This run uses the ASAP7 PDK with modified .lib files. The gates' delay, capacitance and power values were changed, so the results differ from those of the original ASAP7. The other PDK files (.lef, .gds, wire RC) are unchanged.

## src/rtl/video_timing_fetch.sv

```systemverilog
// video_timing_fetch: raster timing generator that requests pixels from the
// VDMA output FIFO and realigns sync/blank timing with the returned data.
// Ports: hclk/hresetn clock + async active-low reset, ce clock enable;
//   sdata/svalid pixel return from the FIFO (LAT cycles after sfetch);
//   sfetch/snextframe read-side requests (registered);
//   video_r/g/b, hsync, vsync, hblank, vblank, active_video video out;
//   underflow (sticky) and underflow_cnt (saturating) status.
// Timing outputs trail sfetch by LAT+1 cycles: a LAT+1 stage delay line
// followed by the output register that also captures sdata. While ce is low
// every register, sfetch included, holds; the read side is expected to
// advance its own LAT pipeline on the same ce.
`timescale 1ns/1ps
module video_timing_fetch #(
    parameter int H_ACTIVE = 800,
    parameter int H_FP     = 40,
    parameter int H_SYNC   = 128,
    parameter int H_BP     = 88,
    parameter int V_ACTIVE = 480,
    parameter int V_FP     = 1,
    parameter int V_SYNC   = 4,
    parameter int V_BP     = 23,
    parameter bit SYNC_POL = 1'b1,
    parameter int LAT      = 2
) (
    input  logic        hclk,
    input  logic        hresetn,
    input  logic        ce,
    input  logic [15:0] sdata,
    input  logic        svalid,
    output logic        snextframe,
    output logic        sfetch,
    output logic [4:0]  video_r,
    output logic [5:0]  video_g,
    output logic [4:0]  video_b,
    output logic        hsync,
    output logic        vsync,
    output logic        hblank,
    output logic        vblank,
    output logic        active_video,
    output logic        underflow,
    output logic [15:0] underflow_cnt
);

    localparam int H_TOTAL = H_ACTIVE + H_FP + H_SYNC + H_BP;
    localparam int V_TOTAL = V_ACTIVE + V_FP + V_SYNC + V_BP;
    // one spare bit so that every boundary constant fits the counter width
    localparam int HW = $clog2(H_TOTAL + 1);
    localparam int VW = $clog2(V_TOTAL + 1);

    localparam logic [HW-1:0] H_ACT  = HW'(H_ACTIVE);
    localparam logic [HW-1:0] H_SS   = HW'(H_ACTIVE + H_FP);
    localparam logic [HW-1:0] H_SE   = HW'(H_ACTIVE + H_FP + H_SYNC);
    localparam logic [HW-1:0] H_LAST = HW'(H_TOTAL - 1);
    localparam logic [VW-1:0] V_ACT  = VW'(V_ACTIVE);
    localparam logic [VW-1:0] V_SS   = VW'(V_ACTIVE + V_FP);
    localparam logic [VW-1:0] V_SE   = VW'(V_ACTIVE + V_FP + V_SYNC);
    localparam logic [VW-1:0] V_LAST = VW'(V_TOTAL - 1);

    typedef struct packed {
        logic de;
        logic hs;
        logic vs;
        logic hb;
        logic vb;
    } tim_t;

    // idle timing: blanked, no sync, no pixel
    localparam tim_t IDLE = '{de: 1'b0, hs: 1'b0, vs: 1'b0,
                              hb: 1'b1, vb: 1'b1};

    logic [HW-1:0] hcnt;
    logic [VW-1:0] vcnt;
    tim_t          raw;
    tim_t          dly_q [LAT+1];
    tim_t          tap;

    always_ff @(posedge hclk or negedge hresetn) begin
        if (!hresetn) begin
            hcnt <= '0;
            vcnt <= '0;
        end else if (ce) begin
            if (hcnt == H_LAST) begin
                hcnt <= '0;
                vcnt <= (vcnt == V_LAST) ? '0 : vcnt + 1'b1;
            end else begin
                hcnt <= hcnt + 1'b1;
            end
        end
    end

    always_comb begin
        raw    = IDLE;
        raw.hb = (hcnt >= H_ACT);
        raw.vb = (vcnt >= V_ACT);
        raw.de = !raw.hb && !raw.vb;
        raw.hs = (hcnt >= H_SS) && (hcnt < H_SE);
        raw.vs = (vcnt >= V_SS) && (vcnt < V_SE);
    end

    always_ff @(posedge hclk or negedge hresetn) begin
        if (!hresetn) begin
            sfetch     <= 1'b0;
            snextframe <= 1'b1;
        end else if (ce) begin
            sfetch     <= raw.de;
            snextframe <= ~raw.vs;
        end
    end

    always_ff @(posedge hclk or negedge hresetn) begin
        if (!hresetn) begin
            for (int i = 0; i <= LAT; i++) dly_q[i] <= IDLE;
        end else if (ce) begin
            dly_q[0] <= raw;
            for (int i = 1; i <= LAT; i++) dly_q[i] <= dly_q[i-1];
        end
    end

    // tap is aligned with the svalid/sdata answering its fetch
    assign tap = dly_q[LAT];

    always_ff @(posedge hclk or negedge hresetn) begin
        if (!hresetn) begin
            hsync         <= ~SYNC_POL;
            vsync         <= ~SYNC_POL;
            hblank        <= 1'b1;
            vblank        <= 1'b1;
            active_video  <= 1'b0;
            video_r       <= '0;
            video_g       <= '0;
            video_b       <= '0;
            underflow     <= 1'b0;
            underflow_cnt <= '0;
        end else if (ce) begin
            hsync        <= tap.hs ^ ~SYNC_POL;
            vsync        <= tap.vs ^ ~SYNC_POL;
            hblank       <= tap.hb;
            vblank       <= tap.vb;
            active_video <= tap.de;
            if (tap.de && svalid) begin
                {video_r, video_g, video_b} <= sdata;
            end else begin
                {video_r, video_g, video_b} <= '0;
            end
            if (tap.de && !svalid) begin
                underflow <= 1'b1;
                if (underflow_cnt != 16'hFFFF) begin
                    underflow_cnt <= underflow_cnt + 1'b1;
                end
            end
        end
    end

endmodule

```

## config.mk

```make
export PLATFORM = asap7
export DESIGN_NAME = video_timing_fetch
export DESIGN_NICKNAME = d
export VERILOG_FILES = /design/src/rtl/video_timing_fetch.sv
export SDC_FILE = /design/constraint.sdc
export NUM_CORES = 1
export LEC_CHECK = 0
export ABC_AREA = 1
export BUFFER_PORTS_ARGS = -buffer_cell BUFx4_ASAP7_75t_R
export CAP_MARGIN = 25
export CORE_UTILIZATION = 31
export CORNER = WC
export DETAILED_ROUTE_END_ITERATION = 8
export MAX_ROUTING_LAYER = M5
export PLACE_DENSITY = 0.51
export SYNTH_ARGS = -nofsm -noshare
export SYNTH_HDL_FRONTEND = slang
export SYNTH_SLANG_ARGS = --single-unit
export WC_NLDM_LIB_FILES = /design/modified/asap7sc7p5t_AO_RVT_SS_nldm_211120.lib /design/modified/asap7sc7p5t_INVBUF_RVT_SS_nldm_220122.lib /design/modified/asap7sc7p5t_OA_RVT_SS_nldm_211120.lib /design/modified/asap7sc7p5t_SIMPLE_RVT_SS_nldm_211120.lib /design/modified/asap7sc7p5t_SEQ_RVT_SS_nldm_220123.lib
```

## constraint.sdc

```tcl
# times in ps, capacitances in fF
create_clock -name hclk -period 305 [get_ports hclk]
set_clock_uncertainty 5 [all_clocks]
set_input_delay 15.25 -clock hclk [delete_from_list [all_inputs] [get_ports hclk]]
set_output_delay 15.25 -clock hclk [all_outputs]
set_load 2 [all_outputs]
```

## asap7_excerpts/config.mk

```make
# From asap7/config.mk (excerpt)
# The design's config.mk overrides what is set with ?=.
export DONT_USE_CELLS          = *x1p*_ASAP7* *xp*_ASAP7*
export DONT_USE_CELLS          += SDF* ICG*
export IO_PLACER_H             ?= M4
export IO_PLACER_V             ?= M5
export PLACE_DENSITY ?= 0.60
export MIN_ROUTING_LAYER       ?= M2
export MIN_CLK_ROUTING_LAYER   ?= M4
export MAX_ROUTING_LAYER       ?= M7
```

## asap7_excerpts/tech.lef

```lef
# From asap7/lef/asap7_tech_1x_201209.lef (excerpt)
LAYER M2
  TYPE ROUTING ;
  DIRECTION HORIZONTAL ;
  WIDTH 0.018 ;
  PITCH 0.045 0.036 ;
END M2
LAYER M3
  TYPE ROUTING ;
  DIRECTION VERTICAL ;
  PITCH 0.036 ;
  WIDTH 0.018 ;
END M3
LAYER M4
  TYPE ROUTING ;
  DIRECTION HORIZONTAL ;
  PITCH 0.048 ;
  WIDTH 0.024 ;
END M4
LAYER M5
  TYPE ROUTING ;
  DIRECTION VERTICAL ;
  PITCH 0.048 ;
  WIDTH 0.024 ;
END M5
LAYER M6
  TYPE ROUTING ;
  DIRECTION HORIZONTAL ;
  PITCH 0.064 ;
  WIDTH 0.032 ;
END M6
LAYER M7
  TYPE ROUTING ;
  DIRECTION VERTICAL ;
  PITCH 0.064 ;
  WIDTH 0.032 ;
  TYPE ROUTING ;
  DIRECTION VERTICAL ;
END M7
# From asap7/lef/asap7sc7p5t_28_R_1x_220121a.lef (excerpt)
SITE asap7sc7p5t
  CLASS CORE ;
  SIZE 0.054 BY 0.270 ;
END asap7sc7p5t
```

## asap7_excerpts/setRC.tcl

```tcl
# From asap7/setRC.tcl (excerpt)
# kohm/um and fF/um, for estimates until the routed wires are extracted.
set_layer_rc -layer M2 -resistance 4.62311E-02 -capacitance 1.84542E-01
set_layer_rc -layer M3 -resistance 3.63251E-02 -capacitance 1.53955E-01
set_layer_rc -layer M4 -resistance 2.03083E-02 -capacitance 1.89434E-01
set_layer_rc -layer M5 -resistance 1.93005E-02 -capacitance 1.71593E-01
set_layer_rc -layer M6 -resistance 1.18619E-02 -capacitance 1.76146E-01
set_layer_rc -layer M7 -resistance 1.25311E-02 -capacitance 1.47030E-01
set_wire_rc -signal -resistance 3.23151E-02 -capacitance 1.73323E-01
set_wire_rc -clock -resistance 5.13971E-02 -capacitance 1.44549E-01
```

## asap7_excerpts/modified/cells.lib

```liberty
/* modified .lib: these are not the original PDK's values */
/* Excerpt of the modified library that the flow read. It holds, for a selection of cell families,
   the type with the most instances after synthesis of run 1. It also covers part of the worst setup
   path after synthesis of run 1. Some of that path's arcs have their delay table, with only the
   index points near the path's slews and loads. Further tables are examples, with their first few
   index points only. All files have the units and conditions of the first. Everything else is left
   out. */
/* /design/modified/asap7sc7p5t_AO_RVT_SS_nldm_211120.lib (modified) */
library (asap7sc7p5t_AO_RVT_SS_nldm_211120) {
  delay_model : table_lookup;
  capacitive_load_unit (1,ff);
  leakage_power_unit : "1pW";
  time_unit : "1ps";
  voltage_unit : "1V";
  nom_voltage : 0.63;
  lu_table_template (delay_template_7x7_x1) {
    variable_1 : input_net_transition;
    variable_2 : total_output_net_capacitance;
  }
  cell (AO21x1_ASAP7_75t_R) {
    area : 0.08748;
    leakage_power () {
      value : 1292.41;
    }
    pin (Y) {
      direction : output;
      function : "(A1 * A2) + (B)";
      max_capacitance : 46.08;
      timing () {
        related_pin : "A1";
        timing_sense : positive_unate;
        timing_type : combinational;
        cell_rise (delay_template_7x7_x1) {
          index_1 ("5, 10, 20");
          index_2 ("0.72, 1.44, 2.88");
          values ( \
            "19.1337, 23.2052, 30.7066", \
            "20.1128, 24.1868, 31.687", \
            "22.0066, 26.054, 33.5567" \
          );
        }
      }
    }
    pin (A1) {
      direction : input;
      capacitance : 0.627697;
    }
    pin (A2) {
      direction : input;
      capacitance : 0.644467;
    }
    pin (B) {
      direction : input;
      capacitance : 0.645552;
    }
  }
}
/* /design/modified/asap7sc7p5t_INVBUF_RVT_SS_nldm_220122.lib (modified) */
library (asap7sc7p5t_INVBUF_RVT_SS_nldm_211120) {
  lu_table_template (delay_template_7x7_x1) {
    variable_1 : input_net_transition;
    variable_2 : total_output_net_capacitance;
  }
  cell (BUFx6f_ASAP7_75t_R) {
    area : 0.1458;
    leakage_power () {
      value : 3281.47;
    }
    pin (Y) {
      direction : output;
      function : "A";
      max_capacitance : 184.32;
      timing () {
        related_pin : "A";
        timing_sense : positive_unate;
        timing_type : combinational;
        cell_rise (delay_template_7x7_x1) {
          index_1 ("5, 10, 20");
          index_2 ("5.76, 11.52");
          values ( \
            "25.7806, 32.9043", \
            "27.865, 34.9292", \
            "31.6373, 38.7007" \
          );
        }
      }
    }
    pin (A) {
      direction : input;
      capacitance : 1.1752;
    }
  }
  cell (INVx1_ASAP7_75t_R) {
    area : 0.04374;
    leakage_power () {
      value : 325.293;
    }
    pin (Y) {
      direction : output;
      function : "!A";
      max_capacitance : 46.08;
      timing () {
        related_pin : "A";
        timing_sense : negative_unate;
        timing_type : combinational;
        cell_rise (delay_template_7x7_x1) {
          index_1 ("5, 10, 20");
          index_2 ("0.72, 1.44");
          values ( \
            "6.85586, 10.0901", \
            "8.0768, 11.3333", \
            "10.4949, 13.8199" \
          );
        }
      }
    }
    pin (A) {
      direction : input;
      capacitance : 0.81606;
    }
  }
}
/* /design/modified/asap7sc7p5t_OA_RVT_SS_nldm_211120.lib (modified) */
library (asap7sc7p5t_OA_RVT_SS_nldm_211120) {
  lu_table_template (delay_template_7x7_x1) {
    variable_1 : input_net_transition;
    variable_2 : total_output_net_capacitance;
  }
  power_lut_template (power_template_7x7_x1) {
    variable_1 : input_transition_time;
    variable_2 : total_output_net_capacitance;
  }
  cell (OAI21x1_ASAP7_75t_R) {
    area : 0.11664;
    leakage_power () {
      value : 1164.62;
    }
    pin (Y) {
      direction : output;
      function : "(!A1 * !A2) + (!B)";
      max_capacitance : 46.08;
      timing () {
        related_pin : "A2";
        timing_sense : negative_unate;
        timing_type : combinational;
        cell_rise (delay_template_7x7_x1) {
          index_1 ("20, 40, 80");
          index_2 ("0.72, 1.44");
          values ( \
            "13.4282, 16.7263", \
            "16.3414, 20.0711", \
            "20.2519, 24.9561" \
          );
        }
        cell_fall (delay_template_7x7_x1) {
          index_1 ("10, 20");
          index_2 ("0.72, 1.44");
          values ( \
            "8.77411, 11.046", \
            "10.5936, 12.9575" \
          );
        }
      }
      internal_power () {
        related_pin : "B";
        when : "(!A1 * A2)";
        rise_power (power_template_7x7_x1) {
          index_1 ("5, 10, 20");
          index_2 ("0.72, 1.44");
          values ( \
            "0.195235, 0.197678", \
            "0.191765, 0.194202", \
            "0.187084, 0.190368" \
          );
        }
      }
    }
    pin (A1) {
      direction : input;
      capacitance : 1.1105;
    }
    pin (A2) {
      direction : input;
      capacitance : 0.944316;
    }
    pin (B) {
      direction : input;
      capacitance : 1.26096;
    }
  }
}
/* /design/modified/asap7sc7p5t_SIMPLE_RVT_SS_nldm_211120.lib (modified) */
library (asap7sc7p5t_SIMPLE_RVT_SS_nldm_211120) {
  lu_table_template (delay_template_7x7_x1) {
    variable_1 : input_net_transition;
    variable_2 : total_output_net_capacitance;
  }
  power_lut_template (power_template_7x7_x1) {
    variable_1 : input_transition_time;
    variable_2 : total_output_net_capacitance;
  }
  cell (AND3x1_ASAP7_75t_R) {
    area : 0.08748;
    leakage_power () {
      value : 1176.08;
    }
    pin (Y) {
      direction : output;
      function : "(A * B * C)";
      max_capacitance : 46.08;
      timing () {
        related_pin : "A";
        timing_sense : positive_unate;
        timing_type : combinational;
        cell_rise (delay_template_7x7_x1) {
          index_1 ("40, 80");
          index_2 ("0.72, 1.44");
          values ( \
            "30.8389, 35.1104", \
            "37.4155, 41.8038" \
          );
        }
      }
    }
    pin (A) {
      direction : input;
      capacitance : 0.746188;
    }
    pin (B) {
      direction : input;
      capacitance : 0.695141;
    }
    pin (C) {
      direction : input;
      capacitance : 0.694066;
    }
  }
  cell (AND4x1_ASAP7_75t_R) {
    area : 0.10206;
    pin (Y) {
      direction : output;
      function : "(A * B * C * D)";
      max_capacitance : 46.08;
      timing () {
        related_pin : "A";
        timing_sense : positive_unate;
        timing_type : combinational;
        cell_rise (delay_template_7x7_x1) {
          index_1 ("20, 40");
          index_2 ("0.72, 1.44");
          values ( \
            "31.0747, 35.8175", \
            "35.3138, 40.0025" \
          );
        }
      }
    }
    pin (A) {
      direction : input;
      capacitance : 0.752163;
    }
    pin (B) {
      direction : input;
      capacitance : 0.69488;
    }
    pin (C) {
      direction : input;
      capacitance : 0.68994;
    }
    pin (D) {
      direction : input;
      capacitance : 0.716014;
    }
  }
  cell (NAND2x1_ASAP7_75t_R) {
    area : 0.08748;
    leakage_power () {
      value : 458.955;
    }
    pin (Y) {
      direction : output;
      function : "(!A) + (!B)";
      max_capacitance : 46.08;
      timing () {
        related_pin : "A";
        timing_sense : negative_unate;
        timing_type : combinational;
        cell_rise (delay_template_7x7_x1) {
          index_1 ("5, 10");
          index_2 ("0.72, 1.44");
          values ( \
            "14.3414, 18.8888", \
            "15.9167, 20.5032" \
          );
        }
      }
    }
    pin (A) {
      direction : input;
      capacitance : 0.952646;
    }
    pin (B) {
      direction : input;
      capacitance : 0.952177;
    }
  }
  cell (NOR2x1_ASAP7_75t_R) {
    area : 0.08748;
    leakage_power () {
      value : 1109.07;
    }
    pin (Y) {
      direction : output;
      function : "(!A * !B)";
      max_capacitance : 46.08;
    }
    pin (A) {
      direction : input;
      capacitance : 1.3727;
    }
    pin (B) {
      direction : input;
      capacitance : 1.39525;
    }
  }
  cell (NOR2x2_ASAP7_75t_R) {
    area : 0.1458;
    pin (Y) {
      direction : output;
      function : "(!A * !B)";
      max_capacitance : 92.16;
      timing () {
        related_pin : "A";
        timing_sense : negative_unate;
        timing_type : combinational;
        cell_rise (delay_template_7x7_x1) {
          index_1 ("40, 80, 160");
          index_2 ("2.88, 5.76, 11.52");
          values ( \
            "22.5699, 30.6687, 45.7382", \
            "27.5293, 37.3602, 54.1493", \
            "33.1577, 45.8852, 66.5726" \
          );
        }
      }
    }
    pin (A) {
      direction : input;
      capacitance : 2.64279;
    }
    pin (B) {
      direction : input;
      capacitance : 2.81374;
    }
  }
  cell (TIEHIx1_ASAP7_75t_R) {
    area : 0.04374;
    leakage_power () {
      value : 0.451408;
    }
    pin (H) {
      direction : output;
      function : "1";
    }
  }
  cell (XOR2x2_ASAP7_75t_R) {
    area : 0.16038;
    leakage_power () {
      value : 2040.75;
    }
    pin (Y) {
      direction : output;
      function : "(A * !B) + (!A * B)";
      max_capacitance : 92.16;
      timing () {
        related_pin : "A";
        timing_sense : positive_unate;
        timing_type : combinational;
        when : "!B";
        cell_rise (delay_template_7x7_x1) {
          index_1 ("5, 10");
          index_2 ("1.44, 2.88");
          values ( \
            "25.5933, 30.3238", \
            "26.7218, 31.4422" \
          );
        }
      }
      internal_power () {
        related_pin : "B";
        when : "!A";
        rise_power (power_template_7x7_x1) {
          index_1 ("5, 10");
          index_2 ("1.44, 2.88");
          values ( \
            "0.133056, 0.137126", \
            "0.13224, 0.136145" \
          );
        }
      }
    }
    pin (A) {
      direction : input;
      capacitance : 1.2031;
    }
    pin (B) {
      direction : input;
      capacitance : 1.27964;
    }
  }
}
/* /design/modified/asap7sc7p5t_SEQ_RVT_SS_nldm_220123.lib (modified) */
library (asap7sc7p5t_SEQ_RVT_SS_nldm_220123) {
  lu_table_template (delay_template_7x7) {
    variable_1 : input_net_transition;
    variable_2 : total_output_net_capacitance;
  }
  power_lut_template (passive_power_template_7x1) {
    variable_1 : input_transition_time;
  }
  cell (DFFASRHQNx1_ASAP7_75t_R) {
    area : 0.37908;
    leakage_power () {
      value : 3043.34;
    }
    pin (QN) {
      direction : output;
      function : "IQN";
      max_capacitance : 46.08;
      timing () {
        related_pin : "CLK";
        timing_sense : non_unate;
        timing_type : rising_edge;
        cell_fall (delay_template_7x7) {
          index_1 ("5, 10");
          index_2 ("2.88, 5.76, 11.52");
          values ( \
            "87.271, 104.533, 131.972", \
            "88.83, 106.08, 133.55" \
          );
        }
      }
    }
    pin (CLK) {
      direction : input;
      capacitance : 0.455681;
      internal_power () {
        when : "(!D * !RESETN * !SETN * !QN)";
        rise_power (passive_power_template_7x1) {
          index_1 ("5, 10");
          values ( \
            "0.133729, 0.132738" \
          );
        }
      }
    }
    pin (D) {
      direction : input;
      capacitance : 0.554202;
    }
    pin (RESETN) {
      direction : input;
      capacitance : 0.739226;
    }
    pin (SETN) {
      direction : input;
      capacitance : 1.07773;
    }
    ff (IQN,IQNN) {
      clear : "!SETN";
      clocked_on : "CLK";
      next_state : "!D";
      preset : "!RESETN";
    }
  }
}
```

# results with the modified .lib
# The excerpt's cells in the synthesized netlist of run 1
[synth_cell_usage]
columns = ["lib_cell", "n", "total_area_um2"]
rows = [
  ["DFFASRHQNx1", 74, 28.052],
  ["INVx1", 65, 2.843],
  ["OAI21x1", 37, 4.316],
  ["NOR2x1", 34, 2.974],
  ["AO21x1", 24, 2.100],
  ["AND3x1", 23, 2.012],
  ["XOR2x2", 19, 3.047],
  ["NAND2x1", 9, 0.787],
  ["AND4x1", 7, 0.714],
  ["BUFx6f", 6, 0.875],
  ["NOR2x2", 3, 0.437],
  ["TIEHIx1", 1, 0.044],
  ["types not in the excerpt (19)", 88, 9.914],
  ["total", 390, 58.116],
]

# Slew, load and delay along the worst setup path after synthesis of run 1
# Ideal clock, no wire load.
[synth_launch]
path_kind = "register to register"
launch_clk_at_ps = 0.0
[synth_path_arcs]
columns = ["lib_cell", "pins", "edges", "input_transition_ps", "fanout", "load_cap_fF", "arc_delay_ps"]
rows = [
  ["DFFASRHQNx1", "CLK to QN", "rise to fall", 0.0, 4, 5.93, 103.8],
  ["NOR2x2", "A to Y", "fall to rise", 74.4, 7, 5.54, 35.7],
  ["AND3x1", "A to Y", "rise to rise", 47.5, 1, 1.18, 34.8],
  ["BUFx6f", "A to Y", "rise to rise", 19.7, 7, 7.70, 33.9],
  ["AND4x1", "A to Y", "rise to rise", 25.9, 1, 0.94, 33.8],
  ["OAI21x1", "A2 to Y", "rise to fall", 19.7, 1, 0.94, 11.3],
  ["OAI21x1", "A2 to Y", "fall to rise", 21.9, 1, 0.55, 12.9],
]
[synth_capture]
t_arrival_ps = 266.2
required_time_ps = 270.5
path_slack_ps = 4.3

# results with the modified .lib
==> impl_metrics.env, run 1 <==
export IMPL_status="finished with violations"
export IMPL_violations="negative setup slack"
export IMPL_rrSetupSlack_ps=-5
export IMPL_path_cells="BUFx3 -> NOR3x2 -> BUFx6f -> NAND3x1 -> OA21x2 -> XOR2x2"
export IMPL_drv_cap=0
export IMPL_syn_instance_count=390
export IMPL_rsz0062_at_grt="yes"
export IMPL_slowest_stage="DFFASRHQNx1"
export IMPL_setup_tns_ps=-15.02
export IMPL_grtUsageTotal_pct=7.583
export IMPL_fin_crit_sh_pct=101.7
export IMPL_die_w_microns=15.69
export IMPL_finalHoldViolations=0
export IMPL_drtIter0Drc=75
export IMPL_nets=654
export IMPL_synth_most_common_cell="DFFASRHQNx1"
export IMPL_required_ps=374
export IMPL_place_ws_ps=-9.536
export IMPL_slew_limit_headroom_pct=58.38
export IMPL_netlist_area_sq_um=58.12
export IMPL_fmax_mhz=3224
export IMPL_criticalPathCategory="flip-flop to flip-flop"
export IMPL_startpoint_type="flip-flop"
export IMPL_cts_tree="built"
export IMPL_stdcell_area_sq_um=80.44
export IMPL_synthDistinctLibCells=31
export IMPL_ys_top_cells_by_count="DFFASRHQNx1 (74), INVx1 (65), OAI21x1 (37), NOR2x1 (34), AO21x1 (24)"
export IMPL_drv_slew=0
export IMPL_multiInputGateArea_sq_um=25.28
export IMPL_synth_top_area_cell="DFFASRHQNx1"
export IMPL_htree_levels=3
export IMPL_root_buffer="BUFx4"
export IMPL_grt_max_degree=40
export IMPL_ant_nets=0
export IMPL_seq_area_frac_synth_pct=48.27
export IMPL_synth_area_leaders="DFFASRHQNx1 (48%), OAI21x1 (7.4%), XOR2x2 (5.2%)"
export IMPL_grt_pass1_vias=4018
export IMPL_wl_microns=1125
export IMPL_n_fill_cell=969
export IMPL_dr_pass1_iters=2
export IMPL_numPortBuffers=59
export IMPL_avgSynthCellArea_sq_um=0.1490
export IMPL_die_height_microns=15.69
export IMPL_numCtsBuffers=9
export IMPL_hpwl_microns=822.1
export IMPL_irDropWorstVdd_uv=1833
export IMPL_cp_arrival_ps=380
export IMPL_ys_async_sr_fraction_pct=100.0
export IMPL_leakage_nw=642.6
export IMPL_grt_pass1_wl_microns=1869
export IMPL_clk_pin_slew_ps=40
export IMPL_hold_ws_ps=4.128
export IMPL_grt_ovfl_total=0
export IMPL_hold_path_class="input pin to async pin"
export IMPL_crit_buf_inv=2
export IMPL_wl_per_cell_microns=1.522
export IMPL_ys_flop_type="DFFASRHQNx1"
export IMPL_crit_path_end_kind="flip-flop"
export IMPL_drc_errors=0
export IMPL_yosys_warnings=1
export IMPL_seq_area_sq_um=28.05
export IMPL_vias=4192
export IMPL_dpl_cell_area_sq_um=72.42
export IMPL_power_density_nw_per_um2=6655
export IMPL_cts_sinks=74
export IMPL_cpLargestDelayFamily="flip-flops"
export IMPL_gp_congestion=0.5662
export IMPL_io_pins=60
export IMPL_n_antenna_cell=0
export IMPL_start_util_pct=31.51
export IMPL_tightest_slew_ps=133.2
export IMPL_timing_final_ws_setup_ps=-5.192
export IMPL_clk_latency_ps=101
export IMPL_netlist_area_leader_share_pct=48.27
export IMPL_ys_seq_elements=74
export IMPL_rows=50
export IMPL_setup_viol=4
export IMPL_ctsLongestPathBuffers=2
export IMPL_critPathMaxStageDelay_ps=90
export IMPL_dieArea_sq_um=246.2
export IMPL_drive_above_1_share_pct=42.25
export IMPL_finalCriticalPeriod_ps=310.2
export IMPL_coreArea_sq_um=184.4
export IMPL_vias_per_cell=5.673
export IMPL_area_growth_synth_to_final_pct=38.41
export IMPL_crit_path_max_fanout=4
[where the power goes]
part | internal [mW] | switching (mW)
Sequential | 0.130 | 0.0317
Combinational | 0.108 | 0.129
Clock | 0.0557 | 0.0815
[placed cells by master (no fill, tap or decap)]
cell type,instances
BUFx3,13
XNOR2x2,2
OAI21x1,37
INVx1,57
AND3x1,21
TIEHIx1,74
AND2x2,17
XOR2x2,19
AND2x4,2
DFFASRHQNx1,74
NAND2x2,4
BUFx5,2
NOR2x1,33
BUFx10,2
OA21x2,4
NAND2x1,8
AND4x1,7
NAND3x1,2
AOI21x1,10
BUFx4,59
INVx2,17
BUFx6f,16
AO32x1,16
AND3x4,5
AO21x1,24
NOR3x2,1
XOR2x1,3
AOI22x1,1
AO22x1,2
INVx4,2
NOR2x2,4
BUFx4f,2
BUFx2,95
AND3x2,4
[worst register-to-register path: stages (launching register included)]
cell	delay (ps)
DFFASRHQNx1	90
BUFx3	46
NOR3x2	27
BUFx6f	35
NAND3x1	16
OA21x2	28
XOR2x2	38
[per-layer routing]
layer	wire length [microns]	global-route usage [%]	part of all wire [%]
M2	449	12.69	40
M3	566	11.98	50
M4	72	1.924	6.4
M5	36	1.783	3.2
M6	0	-	0
M7	0	-	0
[layout make-up]
type | count | area share (%)
tap | 100 | 3.625
tie | 74 | 4.024
sequential | 74 | 34.87
clock buffer | 13 | 1.831
timing repair buffer | 176 | 19.67
multi-input combinational | 226 | 31.43
clock inverter | 3 | 0.2538
inverter | 73 | 4.296
[logic make-up (layout without fill, tap and decap cells)]
group | Yosys count | count (layout) | synth area share [%]
simple gates | 108 | 108 | 18.62
compound gates | 94 | 94 | 17.66
buf+inv | 89 | 265 | 8.680
flops | 74 | 74 | 48.27
xor+xnor | 24 | 24 | 6.698
other cells | 1 | 74 | 0.07526
[final timing paths]
kind                                              start  cells past startpoint                            to
hold / removal                                  hresetn                      4           vcnt[5]$_DFFE_PN0P_
min in group hclk                             sdata[15]                      4        video_r[4]$_DFFE_PN0P_
hold reg to reg                  snextframe$_DFFE_PN1P_                      1        snextframe$_DFFE_PN1P_
setup / recovery           underflow_cnt[1]$_DFFE_PN0P_                      6  underflow_cnt[6]$_DFFE_PN0P_
max in group asynchronous                       hresetn                      5        snextframe$_DFFE_PN1P_
setup reg to reg           underflow_cnt[1]$_DFFE_PN0P_                      6  underflow_cnt[6]$_DFFE_PN0P_
[state kept, by name, indices dropped and copies added (netlist names)]
signal and flops:
video_g 6, underflow 1, video_r 5, vblank 1
dly_q 15, hblank 1, underflow_cnt 16, video_b 5
active_video 1, hcnt 11, vcnt 9, hsync 1
vsync 1, snextframe 1
[through the flow]
stage          instances  util, %  power [mW]
2_1_floorplan        463        -      0.3250
3_3_place_gp         651    39.26      0.3696
3_5_place_dp         651    39.26      0.3714
4_1_cts              722    42.69      0.5289
5_1_grt              739    43.61      0.5625
6_report             739    43.61      0.5353
[timing repair]
item / CTS / global route
resized for setup: 27 / 18
setup buffers: 15 / 15
pin swaps: 11 / 2
hold endpoints to repair: 66 / 2
gates cloned: 0 / 0
setup endpoints to repair: 20 / 26
hold buffers: 40 / 2
(Power assumes the default switching activity.)
==> inputs of run 2 (changes only) <==
--- a/config.mk
+++ b/config.mk
@@ -8,11 +8,13 @@
 export ABC_AREA = 1
 export BUFFER_PORTS_ARGS = -buffer_cell BUFx4_ASAP7_75t_R
 export CAP_MARGIN = 25
+export CELL_PAD_IN_SITES_DETAIL_PLACEMENT = 0
+export CELL_PAD_IN_SITES_GLOBAL_PLACEMENT = 1
 export CORE_UTILIZATION = 31
 export CORNER = WC
 export DETAILED_ROUTE_END_ITERATION = 8
 export MAX_ROUTING_LAYER = M5
-export PLACE_DENSITY = 0.51
+export PLACE_DENSITY = 0.6
 export SYNTH_ARGS = -nofsm -noshare
 export SYNTH_HDL_FRONTEND = slang
 export SYNTH_SLANG_ARGS = --single-unit
==> constraint.sdc (replaced) <==
# times in ps, capacitances in fF
create_clock -name hclk -period 305 [get_ports hclk]
set_clock_uncertainty 5 [all_clocks]
set_input_delay 30.5 -clock hclk [delete_from_list [all_inputs] [get_ports hclk]]
set_output_delay 30.5 -clock hclk [all_outputs]
set_load 2 [all_outputs]
# results with the modified .lib
==> impl_metrics.env, run 2 (synthesis results as in run 1) <==
export IMPL_hold_path_class="input pin to flip-flop"
export IMPL_dpl_cell_area_sq_um=71.82
export IMPL_largest_register="underflow_cnt"
export IMPL_cts_sinks=74
export IMPL_violations="negative setup slack"
export IMPL_vias=4158
export IMPL_post_route_util_pct=43.96
export IMPL_finalCriticalPeriod_ps=307.4
export IMPL_nets=658
export IMPL_drc_errors=0
export IMPL_crit_path_max_fanout=5
export IMPL_wl_m2_microns=497
export IMPL_status="finished with violations"
export IMPL_timing_final_ws_setup_ps=-2.433
export IMPL_cts_tree="built"
export IMPL_io_pins=60
export IMPL_criticalPathCategory="flip-flop to flip-flop"
export IMPL_numPortBuffers=59
export IMPL_tightest_slew_ps=206.0
export IMPL_grt_pass1_wl_microns=1899
export IMPL_root_buffer="BUFx4"
export IMPL_required_ps=376
export IMPL_worstHoldStart="ce"
export IMPL_final_common_cell="BUFx2"
export IMPL_numCtsBuffers=9
export IMPL_r2r_end="underflow_cnt[13]$_DFFE_PN0P_"
export IMPL_drtIter0Drc=76
export IMPL_hpwl_microns=826.2
export IMPL_power_density_nw_per_um2=6687
export IMPL_clk_pin_slew_ps=38
export IMPL_largest_register_ffs=16
export IMPL_startpoint_type="flip-flop"
export IMPL_vias_per_cell=5.596
export IMPL_stdcell_area_sq_um=81.08
export IMPL_rows=50
export IMPL_ctsLongestPathBuffers=2
export IMPL_fmax_mhz=3253
export IMPL_slew_limit_headroom_pct=35.62
export IMPL_drive_above_1_share_pct=43.08
export IMPL_rsz0062_at_grt="yes"
export IMPL_wl_microns=1149
export IMPL_area_growth_synth_to_final_pct=39.51
export IMPL_crit_start="underflow_cnt[6]$_DFFE_PN0P_"
export IMPL_clk_latency_ps=100
export IMPL_grt_max_degree=45
export IMPL_gp_congestion=0.5628
export IMPL_route_m3_wl_microns=554
export IMPL_leakage_nw=661.2
export IMPL_ant_nets=0
export IMPL_dieArea_sq_um=246.2
export IMPL_setup_viol=4
export IMPL_r2r_start="underflow_cnt[6]$_DFFE_PN0P_"
export IMPL_grt_pass1_vias=4008
export IMPL_r2r_cells=6
export IMPL_grt_ovfl_total=0
export IMPL_drv_slew=0
export IMPL_worstHoldEndpoint="dly_q[9]$_DFFE_PN0P_"
export IMPL_dr_pass1_iters=4
export IMPL_total_power_mw=0.5422
export IMPL_wl_per_cell_microns=1.546
export IMPL_top_regs="underflow_cnt x16, dly_q x15, hcnt x11"
export IMPL_cp_arrival_ps=379
export IMPL_fin_crit_sh_pct=100.8
export IMPL_grtUsageTotal_pct=7.676
export IMPL_die_height_microns=15.69
export IMPL_irDropWorstVdd_uv=1998
export IMPL_rrSetupSlack_ps=-2
export IMPL_holdPathStages=4
export IMPL_coreArea_sq_um=184.4
export IMPL_route_m4_wl_microns=61
export IMPL_htree_levels=3
export IMPL_final_cell_mix="BUFx2 (96), DFFASRHQNx1 (74), TIEHIx1 (74)"
export IMPL_finalHoldViolations=0
export IMPL_start_util_pct=31.51
export IMPL_die_w_microns=15.69
export IMPL_crit_path_end_kind="flip-flop"
export IMPL_drv_cap=0
export IMPL_n_antenna_cell=0
==> run 2: cell types whose count changed in the layout (fill, tap and decap cells not counted), sizes merged <==
cell,previous run,this run
BUF,189,193
==> run 2: critical path, stage by stage (launching register included) <==
cell         delay (ps)
DFFASRHQNx1          98
BUFx6f               41
NOR2x2               12
AND2x4               25
AND3x2               37
AND3x2               40
XOR2x1               25
==> run 2: how the worst max path moves through the flow <==
stage	to	cells after the start
final	underflow_cnt[13]$_DFFE_PN0P_	6
after global routing	underflow_cnt[6]$_DFFE_PN0P_	6
after CTS	underflow_cnt[5]$_DFFE_PN0P_	6
after detailed placement	underflow_cnt[10]$_DFFE_PN0P_	5
after global placement	underflow_cnt[4]$_DFFE_PN0P_	5
after floorplan	vcnt[7]$_DFFE_PN0P_	6
==> run 2: power by group <==
part / leakage, nW / switching (mW) / internal [mW]
sequential: 117 / 0.0280 / 0.130
clock: 16.8 / 0.0815 / 0.0588
combinational: 527 / 0.134 / 0.109
total: 661 / 0.244 / 0.298
==> run 2: layout make-up <==
type,instances,area (sq um)
tap,100,2.916
fill,964,103.4
timing repair buffer,180,16.24
clock inverter,3,0.2041
multi-input combinational,226,25.41
clock buffer,13,1.545
inverter,73,3.470
sequential,74,28.05
tie,74,3.237
==> run 2: repair_timing <==
action / CTS / global route
setup buffers: 24 / 20
gates resized for setup: 51 / 12
hold buffers: 38 / 0
hold endpoints to repair: 43 / 0
pin swaps: 4 / 6
setup endpoints to repair: 22 / 27
==> run 2: per-stage QoR <==
| stage | worst slack (ps) | hold slack, ps | instances | TNS (ps) |
|---|---|---|---|---|
| after global routing | -10.21 | 0.6747 | 743 | -110.8 |
| after CTS | -5.740 | 5.008 | 723 | -19.11 |
| after detailed placement | -6.570 | 65.48 | 645 | -42.42 |
| final | -2.433 | 8.396 | 743 | -9.046 |
| after floorplan | 4.316 | -10.49 | 463 | 0 |
| after global placement | 1.107 | 65.67 | 645 | 0 |
==> run 2: metal layers <==
metal,global-route usage (%),vias to the layer above,share of wire [%]
M3,11.70,137,48
M7,-,-,0
M5,1.750,0,3.0
M6,-,0,0
M2,13.48,2309,43
M1,-,1676,-
M4,1.860,36,5.3
==> inputs of run 3 (changes only) <==
--- a/config.mk
+++ b/config.mk
@@ -14,7 +14,7 @@
 export CORNER = WC
 export DETAILED_ROUTE_END_ITERATION = 8
 export MAX_ROUTING_LAYER = M5
-export PLACE_DENSITY = 0.6
+export PLACE_DENSITY = 0.58
 export SYNTH_ARGS = -nofsm -noshare
 export SYNTH_HDL_FRONTEND = slang
 export SYNTH_SLANG_ARGS = --single-unit
# results with the modified .lib
==> impl_metrics.env, run 3 (synthesis results as in run 1) <==
export IMPL_status="finished with violations"
export IMPL_violations="negative setup slack"
export IMPL_drv_slew=0
export IMPL_critPathMaxStageDelay_ps=84
export IMPL_grt_pass1_wl_microns=1926
export IMPL_grtUsageTotal_pct=7.879
export IMPL_die_w_microns=15.69
export IMPL_setup_viol=3
export IMPL_clk_latency_ps=100
export IMPL_grt_ovfl_total=0
export IMPL_total_power_mw=0.5707
export IMPL_clk_pin_slew_ps=39
export IMPL_post_route_util_pct=44.00
export IMPL_required_ps=374
export IMPL_vias=4145
export IMPL_wl_per_cell_microns=1.569
export IMPL_hpwl_microns=809.9
export IMPL_largest_register="underflow_cnt"
export IMPL_path_cells="BUFx3 -> NOR2x2 -> AND2x4 -> AND3x4 -> AOI21x1 -> XOR2x2"
export IMPL_htree_levels=3
export IMPL_ant_nets=0
export IMPL_drtIter0Drc=112
export IMPL_wl_m2_microns=484
export IMPL_slowest_stage="DFFASRHQNx1"
export IMPL_crit_path_max_fanout=5
export IMPL_cp_arrival_ps=379
export IMPL_coreArea_sq_um=184.4
export IMPL_drive_above_1_share_pct=42.39
export IMPL_die_height_microns=15.69
export IMPL_numCtsBuffers=9
export IMPL_grt_pass1_vias=4082
export IMPL_cts_tree="built"
export IMPL_leakage_nw=657.1
export IMPL_worstHoldStart="ce"
export IMPL_root_buffer="BUFx4"
export IMPL_startpoint_type="flip-flop"
export IMPL_fmax_mhz=3234
export IMPL_rsz0062_at_grt="yes"
export IMPL_irDropWorstVdd_uv=2071
export IMPL_wl_microns=1156
export IMPL_finalHoldViolations=0
export IMPL_route_m3_wl_microns=557
export IMPL_crit_start="underflow_cnt[4]$_DFFE_PN0P_"
export IMPL_timing_final_ws_setup_ps=-4.248
export IMPL_hold_path_class="input pin to flip-flop"
export IMPL_dieArea_sq_um=246.2
export IMPL_io_pins=60
export IMPL_gp_congestion=0.5648
export IMPL_final_common_cell="BUFx2"
export IMPL_tightest_slew_ps=170.9
export IMPL_top_regs="underflow_cnt x16, dly_q x15, hcnt x11"
export IMPL_start_util_pct=31.51
export IMPL_stdcell_area_sq_um=81.15
export IMPL_route_m4_wl_microns=68
export IMPL_crit_path_end_kind="flip-flop"
export IMPL_drc_errors=0
export IMPL_dr_pass1_iters=2
export IMPL_ctsLongestPathBuffers=2
export IMPL_power_density_nw_per_um2=7033
export IMPL_finalCriticalPeriod_ps=309.2
export IMPL_vias_per_cell=5.624
export IMPL_layoutNonFillerInstCount=737
export IMPL_r2r_start="underflow_cnt[4]$_DFFE_PN0P_"
export IMPL_largest_register_ffs=16
export IMPL_grt_max_degree=49
export IMPL_dpl_cell_area_sq_um=71.86
export IMPL_slew_limit_headroom_pct=46.60
export IMPL_area_growth_synth_to_final_pct=39.64
export IMPL_final_cell_mix="BUFx2 (92), DFFASRHQNx1 (74), TIEHIx1 (74)"
export IMPL_placedCellCount=646
export IMPL_hold_ws_ps=6.567
export IMPL_numPortBuffers=59
export IMPL_criticalPathCategory="flip-flop to flip-flop"
export IMPL_nets=652
export IMPL_cts_sinks=74
export IMPL_drv_cap=0
export IMPL_n_antenna_cell=0
export IMPL_rows=50
export IMPL_fin_crit_sh_pct=101.4
## run 3: worst paths after layout
path,to,slack (ps),depth (start not counted)
worst min register to register,snextframe$_DFFE_PN1P_,66,1
worst max-delay path,underflow_cnt[0]$_DFFE_PN0P_,-4,6
worst min-delay path,dly_q[8]$_DFFE_PN0P_,7,4
min in group asynchronous,hcnt[5]$_DFFE_PN0P_,16,4
max in group asynchronous,dly_q[5]$_DFFE_PN1P_,165,4
worst max register to register,underflow_cnt[0]$_DFFE_PN0P_,-4,6
## run 3: layout make-up
| class | count | area [sq um] |
|---|---|---|
| multi-input combinational | 226 | 25.46 |
| clock inverter | 1 | 0.05832 |
| tie | 74 | 3.237 |
| timing repair buffer | 174 | 15.82 |
| clock buffer | 15 | 2.143 |
| tap | 100 | 2.916 |
| sequential | 74 | 28.05 |
| fill | 973 | 103.3 |
| inverter | 73 | 3.470 |
## run 3: power breakdown
| part | internal, mW | switching [mW] |
|---|---|---|
| Sequential | 0.130 | 0.0278 |
| Combinational | 0.114 | 0.135 |
| Clock | 0.0824 | 0.0816 |
## run 3: metal layers
metal / vias up / part of all wire [%] / GRT usage (%)
M1: 1663 / - / -
M2: 2278 / 42 / 13.79
M4: 44 / 5.9 / 1.459
M6: 0 / 0 / -
M3: 160 / 48 / 12.02
M7: - / 0 / -
M5: 0 / 3.9 / 2.317
## run 3: timing repair
item,4_1_cts,5_1_grt
setup buffers,23,16
resized for setup,52,7
hold buffers,38,0
setup endpoints to repair,23,26
cloned,0,0
pin swaps,7,6
endpoints found under the hold margin,43,0
## run 3: critical path, delay by kind of cell, from the launching register on
kind,cells,cell delay (ps)
simple gates,3,82
buf+inv,1,41
compound gates,1,25
xor+xnor,1,44
flops,1,84
## run 3: through the flow
| step | TNS, ps | setup WS (ps) |
|---|---|---|
| 6_report | -4.354 | -4.248 |
| 4_1_cts | -17.07 | -5.296 |
| 3_3_place_gp | -14.22 | -7.303 |
| 2_1_floorplan | 0 | 4.316 |
| 3_5_place_dp | -47.88 | -9.415 |
| 5_1_grt | -158.3 | -13.88 |
